**src/rtl/contador_modulo_param.sv**
```systemverilog
// Cascaded modulo-N up/down counter: DIGITS digits of WIDTH bits each, counting 0..MODULUS-1,
// with synchronous parallel load, combinational terminal count and a registered wrap/blocked flag.
module contador_modulo_param #(
   parameter int WIDTH    = 4,
   parameter int MODULUS  = 10,
   parameter int DIGITS   = 2,
   parameter int SATURATE = 0
) (
   input  logic                      clk,
   input  logic                      clear,
   input  logic                      en,
   input  logic                      up,
   input  logic                      load,
   input  logic [DIGITS*WIDTH-1:0]   load_val,
   output logic [DIGITS*WIDTH-1:0]   q,
   output logic                      tc,
   output logic                      wrap
);

   localparam logic [WIDTH:0]   LP_MOD = (WIDTH+1)'(MODULUS);
   localparam logic [WIDTH-1:0] LP_MAX = WIDTH'(MODULUS - 1);

   function automatic logic [WIDTH-1:0] f_clamp(input logic [WIDTH-1:0] d);
      if ({1'b0, d} >= LP_MOD) return LP_MAX;
      return d;
   endfunction

   function automatic logic [WIDTH-1:0] f_step(input logic [WIDTH-1:0] d, input logic dir);
      if (dir) return (d == LP_MAX) ? '0 : d + 1'b1;
      return (d == '0) ? LP_MAX : d - 1'b1;
   endfunction

   logic [DIGITS*WIDTH-1:0] r_q;
   logic                    r_wrap;
   logic [DIGITS*WIDTH-1:0] w_q_cnt;
   logic [DIGITS*WIDTH-1:0] w_q_load;
   logic                    w_all_ext;
   logic                    w_tc;

   // Ripple the "all lower digits at their extreme" condition up the digit chain.
   always_comb begin : p_next
      logic v_c;
      v_c      = 1'b1;
      w_q_cnt  = r_q;
      w_q_load = '0;
      for (int i = 0; i < DIGITS; i++) begin
         if (v_c) w_q_cnt[i*WIDTH +: WIDTH] = f_step(r_q[i*WIDTH +: WIDTH], up);
         v_c = v_c & (up ? (r_q[i*WIDTH +: WIDTH] == LP_MAX) : (r_q[i*WIDTH +: WIDTH] == '0));
         w_q_load[i*WIDTH +: WIDTH] = f_clamp(load_val[i*WIDTH +: WIDTH]);
      end
      w_all_ext = v_c;
   end

   assign w_tc = en & w_all_ext;

   always_ff @(posedge clk) begin
      if (clear) begin
         r_q    <= '0;
         r_wrap <= 1'b0;
      end else if (load) begin
         r_q    <= w_q_load;
         r_wrap <= 1'b0;
      end else if (en) begin
         // In saturating mode a count at the extreme is blocked but still flagged.
         if (!((SATURATE != 0) && w_tc)) r_q <= w_q_cnt;
         r_wrap <= w_tc;
      end else begin
         r_wrap <= 1'b0;
      end
   end

   assign q    = r_q;
   assign tc   = w_tc;
   assign wrap = r_wrap;

endmodule

```
**config.mk**
```make
export PLATFORM = ihp-sg13g2
export DESIGN_NAME = contador_modulo_param
export DESIGN_NICKNAME = d
export VERILOG_FILES = /design/src/rtl/contador_modulo_param.sv
export SDC_FILE = /design/constraint.sdc
export NUM_CORES = 1
export LEC_CHECK = 0
export ABC_AREA = 1
export BUFFER_PORTS_ARGS = -buffer_cell sg13g2_buf_2
export CAP_MARGIN = 20
export CORE_AREA = 20 20 83 86
export DETAILED_ROUTE_END_ITERATION = 8
export DIE_AREA = 0 0 103 106
export PLACE_DENSITY = 0.63
export SYNTH_ARGS = -nofsm -noshare
export SYNTH_HDL_FRONTEND = slang
export SYNTH_SLANG_ARGS = --single-unit
```
**constraint.sdc**
```tcl
create_clock -name clk -period 1.5 [get_ports clk]
set_input_delay 0.075 -clock clk [delete_from_list [all_inputs] [get_ports clk]]
set_output_delay 0.075 -clock clk [all_outputs]
set_load 0.02 [all_outputs]
```
==> results of run 1 <==
## state kept, by name, summed over array words and instances (netlist names)
signal,count
q,8
wrap,1
## power by group through the flow
stage	Sequential [W]	Combinational, W	Clock, W
after floorplan	0.000378	0.0000993	0
after global placement	0.000371	0.000160	0
after detailed placement	0.000372	0.000160	0
after CTS	0.000366	0.000161	0.000103
after global routing	0.000368	0.000181	0.000113
final	0.000366	0.000160	0.0000950
## path summary, 6_finish.rpt
check	startpoint	endpoint	slack (ps)	cells after the start
max	q[0]	tc	310	7
min	clear	q[0]	50	2
max reg2reg	q[0]	q[5]	420	9
min reg2reg	q[0]	q[0]	370	2
## metal layers
layer | GRT usage [%] | vias up
Metal5 | 0 | -
Metal1 | - | 483
Metal2 | 10.90 | 363
Metal4 | 0 | 0
Metal3 | 6.057 | 38
## cells in the mapped netlist
| master | n | area, um^2 |
|---|---|---|
| inv_2 | 1 | 7.258 |
| a221oi_1 | 1 | 14.52 |
| nor2_2 | 4 | 43.55 |
| nand2b_1 | 2 | 18.14 |
| nor2_1 | 14 | 101.6 |
| dfrbpq_1 | 9 | 440.9 |
| nor2b_1 | 5 | 45.36 |
| buf_1 | 1 | 7.258 |
| nand4_1 | 2 | 21.77 |
| nand3_1 | 15 | 136.1 |
| tiehi | 1 | 7.258 |
| a21oi_1 | 11 | 99.79 |
| o21ai_1 | 8 | 72.58 |
| nand3b_1 | 2 | 25.40 |
| nand2_1 | 26 | 188.7 |
| nor3_1 | 1 | 9.072 |
| nand2_2 | 6 | 65.32 |
| nor2b_2 | 1 | 12.70 |
| inv_1 | 13 | 70.76 |
| nor4_1 | 1 | 10.89 |
| a21oi_2 | 1 | 14.52 |
| xnor2_1 | 1 | 14.52 |
## kinds of logic (layout without fill, tap and decap cells)
group,count (synthesis),in the layout
flip-flops,9,9
buffers and inverters,15,43
other,1,9
AO/OA/AOI/OAI,21,21
XOR/XNOR,1,1
AND/OR/NAND/NOR,79,79
## through the flow
step / instance area (um^2) / setup WS (ps) / cells / util [%]
6_report: 1733 / 309.3 / 162 / 45.91
3_5_place_dp: 1700 / 439.7 / 158 / 45.05
2_1_floorplan: 1486 / 568.3 / 134 / -
3_3_place_gp: 1700 / 473.7 / 158 / 45.05
5_1_grt: 1733 / 169.4 / 162 / 45.91
4_1_cts: 1733 / 296.1 / 162 / 45.91
## layout make-up
| cell class | count | share of cell area [%] |
|---|---|---|
| multi-input combinational | 101 | 51.62 |
| inverter | 14 | 4.503 |
| timing repair buffer | 25 | 12.77 |
| clock buffer | 3 | 1.571 |
| tie | 9 | 3.770 |
| clock inverter | 1 | 0.3141 |
| sequential | 9 | 25.45 |
==> summary.txt, run 1 <==
Timing
  • Max Transition Viols Final: 0
  • Hold slack: 50.39 ps
  • Max-fanout violation count: 0
  • Fmax: 0.8399 GHz
  • Fin crit share: 79.38%
  • Setup violations, final: 0
  • Fin Clk Skew: 6.083 ps
  • RSZ-0062 raised after global routing: no
  • Final hold viol count: 0
  • Worst rel slew slack: 93.85%
  • Worst Max-Slew Pin Slew: 154.1 ps
  • Fin crit period: 1191 ps
  • Setup TNS: 0 ps

Floorplan
  • Die W: 103 um
  • Die Y-Extent: 106 um
  • Well Taps: 0
  • Starting Density: 37.84%
  • Io pins: 23
  • CORE AREA: 3774 um^2
  • # rows: 16
  • Die area: 10920 um^2

Cells and area
  • Commonest non-fill, non-tap cell in the layout: nand2_1
  • Register area: 440.9 um^2
  • ANT cells: 0
  • Layout cell share with drive strength beyond 1: 23.46%
  • Synthesis-to-layout area growth: 21.35%
  • Nets: 176
  • Multi-input logic area: 894.5 um^2
  • Commonest non-fill, non-tap cells in the layout: nand2_1, buf_2, nand3_1, inv_1, nor2_1
  • Fillers: 249

Synth
  • Largest family of logic cells by synthesized area: simple AND/OR/NAND/NOR gates
  • XOR/XNOR Fraction of Synth Area: 1.017%
  • Gate count after technology mapping: 126
  • Synth unique cells: 22
  • Mux contribution to synthesized area: 0%
  • Compound-cell area share of the yosys netlist: 14.10%
  • Simple-Gate Fraction of Synth Area: 47.52%
  • Sequential share of the synthesized area: 30.88%
  • Mapped Avg Cell Area: 11.33 um^2
  • Synth Warn #: 1
  • Mapped Area: 1428 um^2
  • Flops & latches, synth: 9

Power and ir drop
  • IR drop worst, VDD: 1.961 mV
  • Static Leak: 132.8 nW
  • Total power: 0.0006217 W
  • P_int: 0.0004533 W
  • Clock share of power: 15.3%
  • Power Density: 358.8 nW/um^2
  • Comb pwr share: 25.8%
  • Flop pwr share: 58.9%
  • Switching portion of total power: 27.06%
  • Switching power: 0.0001682 W

Drt
  • DR vias: 884
  • DRT Wirelength: 3.079 mm
  • Starting DRT DRC Count: 60
  • Wire length per cell: 19.01 um
  • Vias per inst: 5.457
  • Drt drc: 0
  • Final ANT Viol Nets: 0
  • Highest Signal Layer: Metal4
  • Pre-Repair DR Iteration Count: 4
  • Metal3 wire len: 1.368 mm
  • Metal4 WL: 188 um
  • WL Metal2: 1.522 mm

Placed design
  • Placed wire-length estimate: 2.546 mm
  • Port buffer count: 22
  • Gpl congestion: 0.5204

Setup path
  • Endpoint class of the critical path: output port
  • CP peak stage delay: 230 ps
  • Worst-path fanout max: 6
  • Critical-path top delay cell: dfrbpq_1
  • CP Class: flip-flop to output port
  • Setup crit start kind: flip-flop
  • Delay-heaviest family, CP: simple AND/OR/NAND/NOR gates
  • Crit path top cell by count: nand2_2
  • Critical path buffers and inverters: 2
  • Worst path required time: 1420 ps
  • CP Cell Sequence: buf_1 > nor2_2 > nand3_1 > nand2_2 > nand2_2 > nor2_1 > buf_2
  • WP data arrival: 1120 ps

GRT
  • First-pass GRT wire length: 4.989 mm
  • Largest net degree at the start of global routing: 9
  • GRT overflow: 0
  • Initial antenna violation count: 0
  • Vias in the first global route: 851
  • Gr usage total: 4.055%

Clock tree
  • Worst skew pair latency: 160 ps
  • CTS tree: done
  • Hold buffers post-CTS: 0
  • Clock root buffer: buf_2
  • CTS Sinks: 9
  • Clock transition at path regs: 60 ps
  • CTS Buffer Depth: 2
  • Post-cts sizing count: 0
  • H-Tree Depth: 1
  • Post-CTS Setup Inserts: 0
  • CTS Buf Count: 3

Run status
  • Status: complete, no violations

Flow run
  • Max_cap viols: 0

Hold path
  • Worst hold path type: input pin to flip-flop
Note: power is estimated with default switching activity, not from simulation.
==> run 2: changes to the inputs <==
--- a/config.mk
+++ b/config.mk
@@ -11,7 +11,7 @@
 export CORE_AREA = 20 20 83 86
 export DETAILED_ROUTE_END_ITERATION = 8
 export DIE_AREA = 0 0 103 106
-export PLACE_DENSITY = 0.63
+export PLACE_DENSITY = 0.65
 export SYNTH_ARGS = -nofsm -noshare
 export SYNTH_HDL_FRONTEND = slang
 export SYNTH_SLANG_ARGS = --single-unit
==> constraint.sdc (replaced) <==
create_clock -name clk -period 1 [get_ports clk]
set_input_delay 0.05 -clock clk [delete_from_list [all_inputs] [get_ports clk]]
set_output_delay 0.05 -clock clk [all_outputs]
set_load 0.02 [all_outputs]
==> run 2 against run 1 <==
The run now ends with negative setup slack unresolved. Highest routed layer unchanged. Non-clock buffer count rose by 15. Flip-flop and latch count did not move. Critical path depth fell by 1. Die area did not move. Clock power rose by 48%. Routed wire length rose by 17%. Critical path type is now flip-flop to flip-flop. Count of clock-buffer cells in the layout did not move. Design area rose by 9.4%. First-iteration DRC count rose by 22%. Total power rose by 58%.
==> summary.txt, run 2 (synthesized netlist as in run 1, its figures left out) <==
Power and ir drop
  • Comb pwr share: 30.1% (was 25.8%)
  • P_int: 0.0007093 W (was 0.0004533 W)
  • Static Leak: 123.0 nW (was 132.8 nW)
  • IR drop worst, VDD: 2.747 mV (was 1.961 mV)
  • Power Density: 519.5 nW/um^2 (was 358.8 nW/um^2)
  • Switching power: 0.0002756 W (was 0.0001682 W)
  • Switching portion of total power: 27.98% (was 27.06%)
  • Flop pwr share: 55.5% (was 58.9%)
  • Clock share of power: 14.3% (was 15.3%)

Setup path
  • Crit path top cell by count: nand2_2 (unchanged)
  • CP peak stage delay: 230 ps (about the same)
  • CP Cell Sequence: inv_2 > nand2_2 > o21ai_1 > nand2_2 > buf_1 > nor4_2 (was buf_1 > nor2_2 > nand3_1 > nand2_2 > nand2_2 > nor2_1 > buf_2)
  • Reg2Reg Depth: 6 (was 9)
  • Critical-path top delay cell: dfrbpq_2 (was dfrbpq_1)
  • Flop2flop setup slack: -5 ps (was 420 ps)
  • WP data arrival: 1020 ps (was 1120 ps)
  • Endpoint class of the critical path: flip-flop (was output port)
  • FF-to-FF Start: q[6] (was q[0])
  • Worst path required time: 1010 ps (was 1420 ps)
  • CP Class: flip-flop to flip-flop (was flip-flop to output port)
  • Setup crit start kind: flip-flop (unchanged)
  • Worst-path fanout max: 6 (unchanged)
  • FF-to-FF End: wrap (was q[5])

GRT
  • First-pass GRT wire length: 5.464 mm (was 4.989 mm)
  • Initial antenna violation count: 0 (unchanged)
  • Largest net degree at the start of global routing: 9 (unchanged)
  • Gr usage total: 4.643% (was 4.055%)
  • Vias in the first global route: 929 (was 851)
  • GRT overflow: 0 (unchanged)

Floorplan
  • # rows: 16 (unchanged)
  • Io pins: 23 (unchanged)
  • Die Y-Extent: 106 um (unchanged)
  • Well Taps: 0 (unchanged)
  • Starting Density: 37.84% (unchanged)
  • Die area: 10920 um^2 (unchanged)
  • Die W: 103 um (unchanged)
  • CORE AREA: 3774 um^2 (unchanged)

Clock tree
  • Clock root buffer: buf_2 (unchanged)
  • Hold buffers post-CTS: 0 (unchanged)
  • CTS Buf Count: 3 (unchanged)
  • Worst skew pair latency: 160 ps (about the same)
  • CTS tree: done (unchanged)
  • Clock transition at path regs: 60 ps (about the same)
  • CTS Buffer Depth: 2 (unchanged)
  • H-Tree Depth: 1 (unchanged)
  • CTS Sinks: 9 (unchanged)

Timing
  • Fin crit period: 1005 ps
  • Hold slack: 33.68 ps (was 50.39 ps)
  • Max Transition Viols Final: 0 (unchanged)
  • Fmax: 0.9955 GHz
  • Worst rel slew slack: 93.02% (was 93.85%)
  • Worst Max-Slew Pin Slew: 175.1 ps (was 154.1 ps)
  • RSZ-0062 raised after global routing: yes (was no)
  • Max-fanout violation count: 0 (unchanged)
  • Setup violations, final: 1 (was 0)
  • Final hold viol count: 0 (unchanged)
  • Setup ws final: -4.540 ps (was 309.3 ps)
  • Fin Clk Skew: 5.545 ps (was 6.083 ps)
  • Fin crit share: 100.5%
  • Setup TNS: -4.540 ps (was 0 ps)

Cells and area
  • Commonest non-fill, non-tap cells in the layout: buf_2, nand2_1, nand3_1, buf_1 (was nand2_1, buf_2, nand3_1, inv_1, nor2_1)
  • Fin cells: 177 (was 162)
  • Synthesis-to-layout area growth: 32.78% (was 21.35%)
  • Nets: 191 (was 176)
  • Largest register FFs: 8 (unchanged)
  • Commonest non-fill, non-tap cell in the layout: buf_2 (was nand2_1)
  • Final instance area: 1896 um^2 (was 1733 um^2)
  • Multi-input logic area: 912.6 um^2 (was 894.5 um^2)
  • ANT cells: 0 (unchanged)
  • Register area: 450.0 um^2 (was 440.9 um^2)
  • Layout cell share with drive strength beyond 1: 28.25% (was 23.46%)
  • Fillers: 249 (unchanged)

Placed design
  • Port buffer count: 22 (unchanged)
  • Placed wire-length estimate: 2.821 mm (was 2.546 mm)
  • Placed insts: 165 (was 158)
  • Post-Place Setup Slack: -6.026 ps (was 439.7 ps)
  • Gpl congestion: 0.5061 (was 0.5204)
  • Placed cell area: 1753 um^2 (was 1700 um^2)

Drt
  • DRT Wirelength: 3.607 mm (was 3.079 mm)
  • Metal4 WL: 178 um (was 188 um)
  • Metal3 wire len: 1.516 mm (was 1.368 mm)
  • Final ANT Viol Nets: 0 (unchanged)
  • Drt drc: 0 (unchanged)
  • Wire length per cell: 20.38 um (was 19.01 um)
  • WL Metal2: 1.912 mm (was 1.522 mm)
  • Vias per inst: 5.345 (was 5.457)
  • Pre-Repair DR Iteration Count: 4 (unchanged)
  • DR vias: 946 (was 884)
  • Starting DRT DRC Count: 73 (was 60)

Hold path
  • Hold path cells: 2 (unchanged)
  • Worst Hold End: q[3] (was q[0])
  • Worst hold path type: input pin to flip-flop (unchanged)
  • HP Start: clear (unchanged)

Flow run
  • Max_cap viols: 0 (unchanged)

Run status
  • Violated checks: negative setup slack
  • Status: complete, but fails checks (was complete, no violations)
## run 2: worst max-delay path: cells and delay by family, from the launching register on
family	cells	cell delay, ps
AOI/OAI and AO/OA	1	150
DFF	1	230
and+or+nand+nor	3	310
buffers and inverters	2	160
## run 2: timing repair
| item | CTS | global route |
|---|---|---|
| pin swaps | 3 | 5 |
| endpoints found under the setup margin | 2 | 7 |
| resized for setup | 4 | 9 |
| cloned | 0 | 0 |
| setup buffers | 2 | 6 |
## run 2: layout make-up
class	instances	share of cell area [%]
flip-flops and latches	9	23.73
clock inverters	1	0.2871
repair buffers	40	18.76
inverters	14	4.211
clock buffers	3	1.435
multi-input cells	101	48.13
tie cells	9	3.445
## run 2: worst max path at each step
stage	startpoint	endpoint	slack [ps]	cells after the start
after floorplan	q[0]	q[6]	70	8
after global placement	q[4]	wrap	10	5
after detailed placement	q[4]	wrap	-6	5
after CTS	q[5]	tc	2	6
after global routing	q[6]	tc	-80	6
final	q[6]	wrap	-5	6
## run 2: through the flow
| step | util, % | power [W] |
|---|---|---|
| floorplan | - | 0.0007166 |
| detailed placement | 46.44 | 0.0008145 |
| CTS | 47.88 | 0.0009674 |
| global placement | 46.44 | 0.0008080 |
| finish | 50.24 | 0.0009850 |
| global route | 50.24 | 0.001046 |
## run 2: metal layers
| layer | track usage [%] | up-vias | share of wire, % |
|---|---|---|---|
| Metal4 | 0.3218 | 0 | 4.9 |
| Metal2 | 12.32 | 394 | 53 |
| Metal1 | - | 514 | - |
| Metal5 | 0 | - | 0 |
| Metal3 | 6.814 | 38 | 42 |
## run 2: power by group through the flow
stage	sequential, W	clock [W]	combinational, W
final	0.000547	0.000141	0.000297
after floorplan	0.000568	0	0.000149
after global placement	0.000547	0	0.000261
after CTS	0.000544	0.000151	0.000273
after global routing	0.000548	0.000170	0.000328
after detailed placement	0.000548	0	0.000266
==> run 3: changes to the inputs <==
--- a/config.mk
+++ b/config.mk
@@ -5,13 +5,13 @@
 export SDC_FILE = /design/constraint.sdc
 export NUM_CORES = 1
 export LEC_CHECK = 0
-export ABC_AREA = 1
+export ABC_AREA = 0
 export BUFFER_PORTS_ARGS = -buffer_cell sg13g2_buf_2
 export CAP_MARGIN = 20
 export CORE_AREA = 20 20 83 86
 export DETAILED_ROUTE_END_ITERATION = 8
 export DIE_AREA = 0 0 103 106
-export PLACE_DENSITY = 0.65
+export PLACE_DENSITY = 0.71
 export SYNTH_ARGS = -nofsm -noshare
 export SYNTH_HDL_FRONTEND = slang
 export SYNTH_SLANG_ARGS = --single-unit
==> run 3 against run 2 <==
The flow now finishes without violations. Register-to-register slack gained 70 ps. First-iteration DRC count fell by 34%. Count of clock-buffer cells in the layout stayed put. Design area rose by 4.3%. Sequential share of layout area decreased by 0.98 points. Synthesized cell count decreased by 5.6%. Routed wire length is 0.11% higher.
==> summary.txt, run 3 <==
Drt
  • Final ANT Viol Nets: 0 (unchanged)
  • Starting DRT DRC Count: 48 (was 73)
  • Drt drc: 0 (unchanged)
  • DR vias: 1001 (was 946)
  • Vias per inst: 5.994 (was 5.345)
  • DRT Wirelength: 3.611 mm (was 3.607 mm)
  • Wire length per cell: 21.62 um (was 20.38 um)
  • Pre-Repair DR Iteration Count: 4 (unchanged)

Synth
  • Flops & latches, synth: 9 (unchanged)
  • Top FF cell, synth: dfrbpq_1 (unchanged)
  • Mapped Avg Cell Area: 13.87 um^2 (was 11.33 um^2)
  • Synth area leader: dfrbpq_1 (unchanged)
  • Synth Warn #: 1 (unchanged)
  • Yosys top cell area share: 26.71% (was 30.88%)
  • Top cells by area, synth: dfrbpq_1, buf_8, o21ai_1 (was dfrbpq_1, nand2_1, nand3_1)
  • Synth unique cells: 32 (was 22)
  • Synth top cells by count: o21ai_1, a21oi_1, dfrbpq_1 (was nand2_1, nand3_1, nor2_1)
  • Mapped Area: 1651 um^2 (was 1428 um^2)
  • Most common cell in the netlist: o21ai_1 (was nand2_1)
  • Sequential share of the synthesized area: 26.71% (was 30.88%)
  • Gate count after technology mapping: 119 (was 126)

Setup path
  • CP Class: flip-flop to output port (was flip-flop to flip-flop)
  • Critical path buffers and inverters: 1 (was 2)
  • CP peak stage delay: 210 ps (was 230 ps)
  • WP data arrival: 900 ps (was 1020 ps)
  • CP Cell Sequence: or3_1 > a21oi_2 > nand2_2 > nor2_2 > buf_8 (was inv_2 > nand2_2 > o21ai_1 > nand2_2 > buf_1 > nor4_2)
  • Worst-path fanout max: 5 (was 6)
  • Setup crit start kind: flip-flop (unchanged)
  • Endpoint class of the critical path: output port (was flip-flop)
  • Worst path required time: 950 ps (was 1010 ps)
  • Critical-path top delay cell: dfrbpq_2 (unchanged)
  • Delay-heaviest family, CP: simple AND/OR/NAND/NOR gates (unchanged)

Timing
  • Fmax: 1.051 GHz (was 0.9955 GHz)
  • Hold slack: 54.37 ps (was 33.68 ps)
  • Fin Clk Skew: 1.210 ps (was 5.545 ps)
  • Worst Max-Slew Pin Slew: 178.2 ps (was 175.1 ps)
  • Max Transition Viols Final: 0 (unchanged)
  • Worst rel slew slack: 92.89% (was 93.02%)
  • RSZ-0062 raised after global routing: yes (unchanged)
  • Setup violations, final: 0 (was 1)
  • Setup TNS: 0 ps (was -4.540 ps)
  • Fin crit period: 951.7 ps (was 1005 ps)
  • Setup ws final: 48.26 ps (was -4.540 ps)
  • Max-fanout violation count: 0 (unchanged)
  • Fin crit share: 95.17% (was 100.5%)
  • Final hold viol count: 0 (unchanged)

GRT
  • Initial antenna violation count: 0 (unchanged)
  • First-pass GRT wire length: 5.832 mm (was 5.464 mm)
  • Gr usage total: 4.807% (was 4.643%)
  • Vias in the first global route: 1017 (was 929)
  • GRT overflow: 0 (unchanged)
  • Largest net degree at the start of global routing: 9 (unchanged)

Flow run
  • Max_cap viols: 0 (unchanged)

Floorplan
  • CORE AREA: 3774 um^2 (unchanged)
  • Starting Density: 43.75% (was 37.84%)
  • # rows: 16 (unchanged)
  • Die W: 103 um (unchanged)
  • Io pins: 23 (unchanged)
  • Die Y-Extent: 106 um (unchanged)
  • Die area: 10920 um^2 (unchanged)
  • Well Taps: 0 (unchanged)

Clock tree
  • Worst skew pair latency: 170 ps (was 160 ps)
  • Clock root buffer: buf_2 (unchanged)
  • CTS tree: done (unchanged)
  • Hold buffers post-CTS: 0 (unchanged)
  • H-Tree Depth: 1 (unchanged)
  • Clock transition at path regs: 70 ps (was 60 ps)
  • CTS Sinks: 9 (unchanged)
  • CTS Buf Count: 3 (unchanged)
  • CTS Buffer Depth: 2 (unchanged)

Run status
  • Status: complete, no violations (was complete, but fails checks)

Cells and area
  • Commonest non-fill, non-tap cells in the layout: buf_2, buf_1, o21ai_1, a21oi_1, tiehi (was buf_2, nand2_1, nand3_1, buf_1)
  • Largest register FFs: 8 (unchanged)
  • Nets: 181 (was 191)
  • Fin cells: 167 (was 177)
  • Synthesis-to-layout area growth: 19.78% (was 32.78%)
  • Core Util, Final: 52.40% (was 50.24%)
  • ANT cells: 0 (unchanged)
  • Layout cell share with drive strength beyond 1: 27.54% (was 28.25%)
  • Fillers: 242 (was 249)
  • Commonest non-fill, non-tap cell in the layout: buf_2 (unchanged)

Power and ir drop
  • IR drop worst, VDD: 3.966 mV (was 2.747 mV)
  • Power Density: 483.7 nW/um^2 (was 519.5 nW/um^2)
  • Static Leak: 119.1 nW (was 123.0 nW)

Placed design
  • Gpl congestion: 0.5187 (was 0.5061)
  • Port buffer count: 22 (unchanged)
  • Placed insts: 157 (was 165)
  • Post-Place Setup Slack: 41.62 ps (was -6.026 ps)
  • Placed wire-length estimate: 2.791 mm (was 2.821 mm)

Hold path
  • Worst hold path type: input pin to flip-flop (unchanged)
-- run 3: final cells by class --
type	instances	area, um^2	area share [%]
Sequential cell	9	450.0	22.75
Clock inverter	1	5.443	0.2752
Clock buffer	3	27.22	1.376
Inverter	6	34.47	1.743
Timing Repair Buffer	48	442.7	22.39
Multi-Input combinational cell	91	952.6	48.17
Tie cell	9	65.32	3.303
-- run 3: cells by family after synthesis --
group	share of synthesized area (%)
flops	26.71
simple gates	28.68
compound gates	23.84
other cells	0.4396
xor+xnor	2.638
buf+inv	16.48
mux	1.209
-- run 3: worst paths after layout --
check | start | end | slack (ps) | cells after the start
worst min-delay path | clear | q[6] | 50 | 2
worst max-delay path | q[0] | tc | 50 | 5
worst max register to register | q[4] | q[6] | 70 | 6
worst min register to register | q[1] | q[1] | 400 | 2
-- run 3: what timing repair did --
action	4_1_cts	5_1_grt
pin swaps	3	6
setup buffers	3	3
resized for setup	7	6
endpoints found under the setup margin	1	6
-- run 3: routing by layer --
layer	GRT usage, %	wire length, um
Metal4	0	122
Metal3	8.130	1763
Metal2	11.59	1725
Metal5	0	0
-- run 3: through the flow --
step	total power (W)	instance area, um^2
floorplan	0.0007372	1711
global route	0.001011	1978
detailed placement	0.0007791	1840
CTS	0.0009479	1943
finish	0.0009566	1978
global placement	0.0007743	1840
-- run 3: report_power, final --
group          total (W)  internal [W]  switching [W]
registers       0.000535      0.000515      0.0000198
clock network   0.000156     0.0000630      0.0000931
logic           0.000265      0.000125       0.000140
total           0.000957      0.000703       0.000253
-- run 3: worst register-to-register path, stage by stage, from the launching register on --
cell,delay (ps)
dfrbpq_2,230
buf_2,110
buf_1,100
nand3b_1,100
a21oi_1,80
nor3_1,40
a221oi_1,130
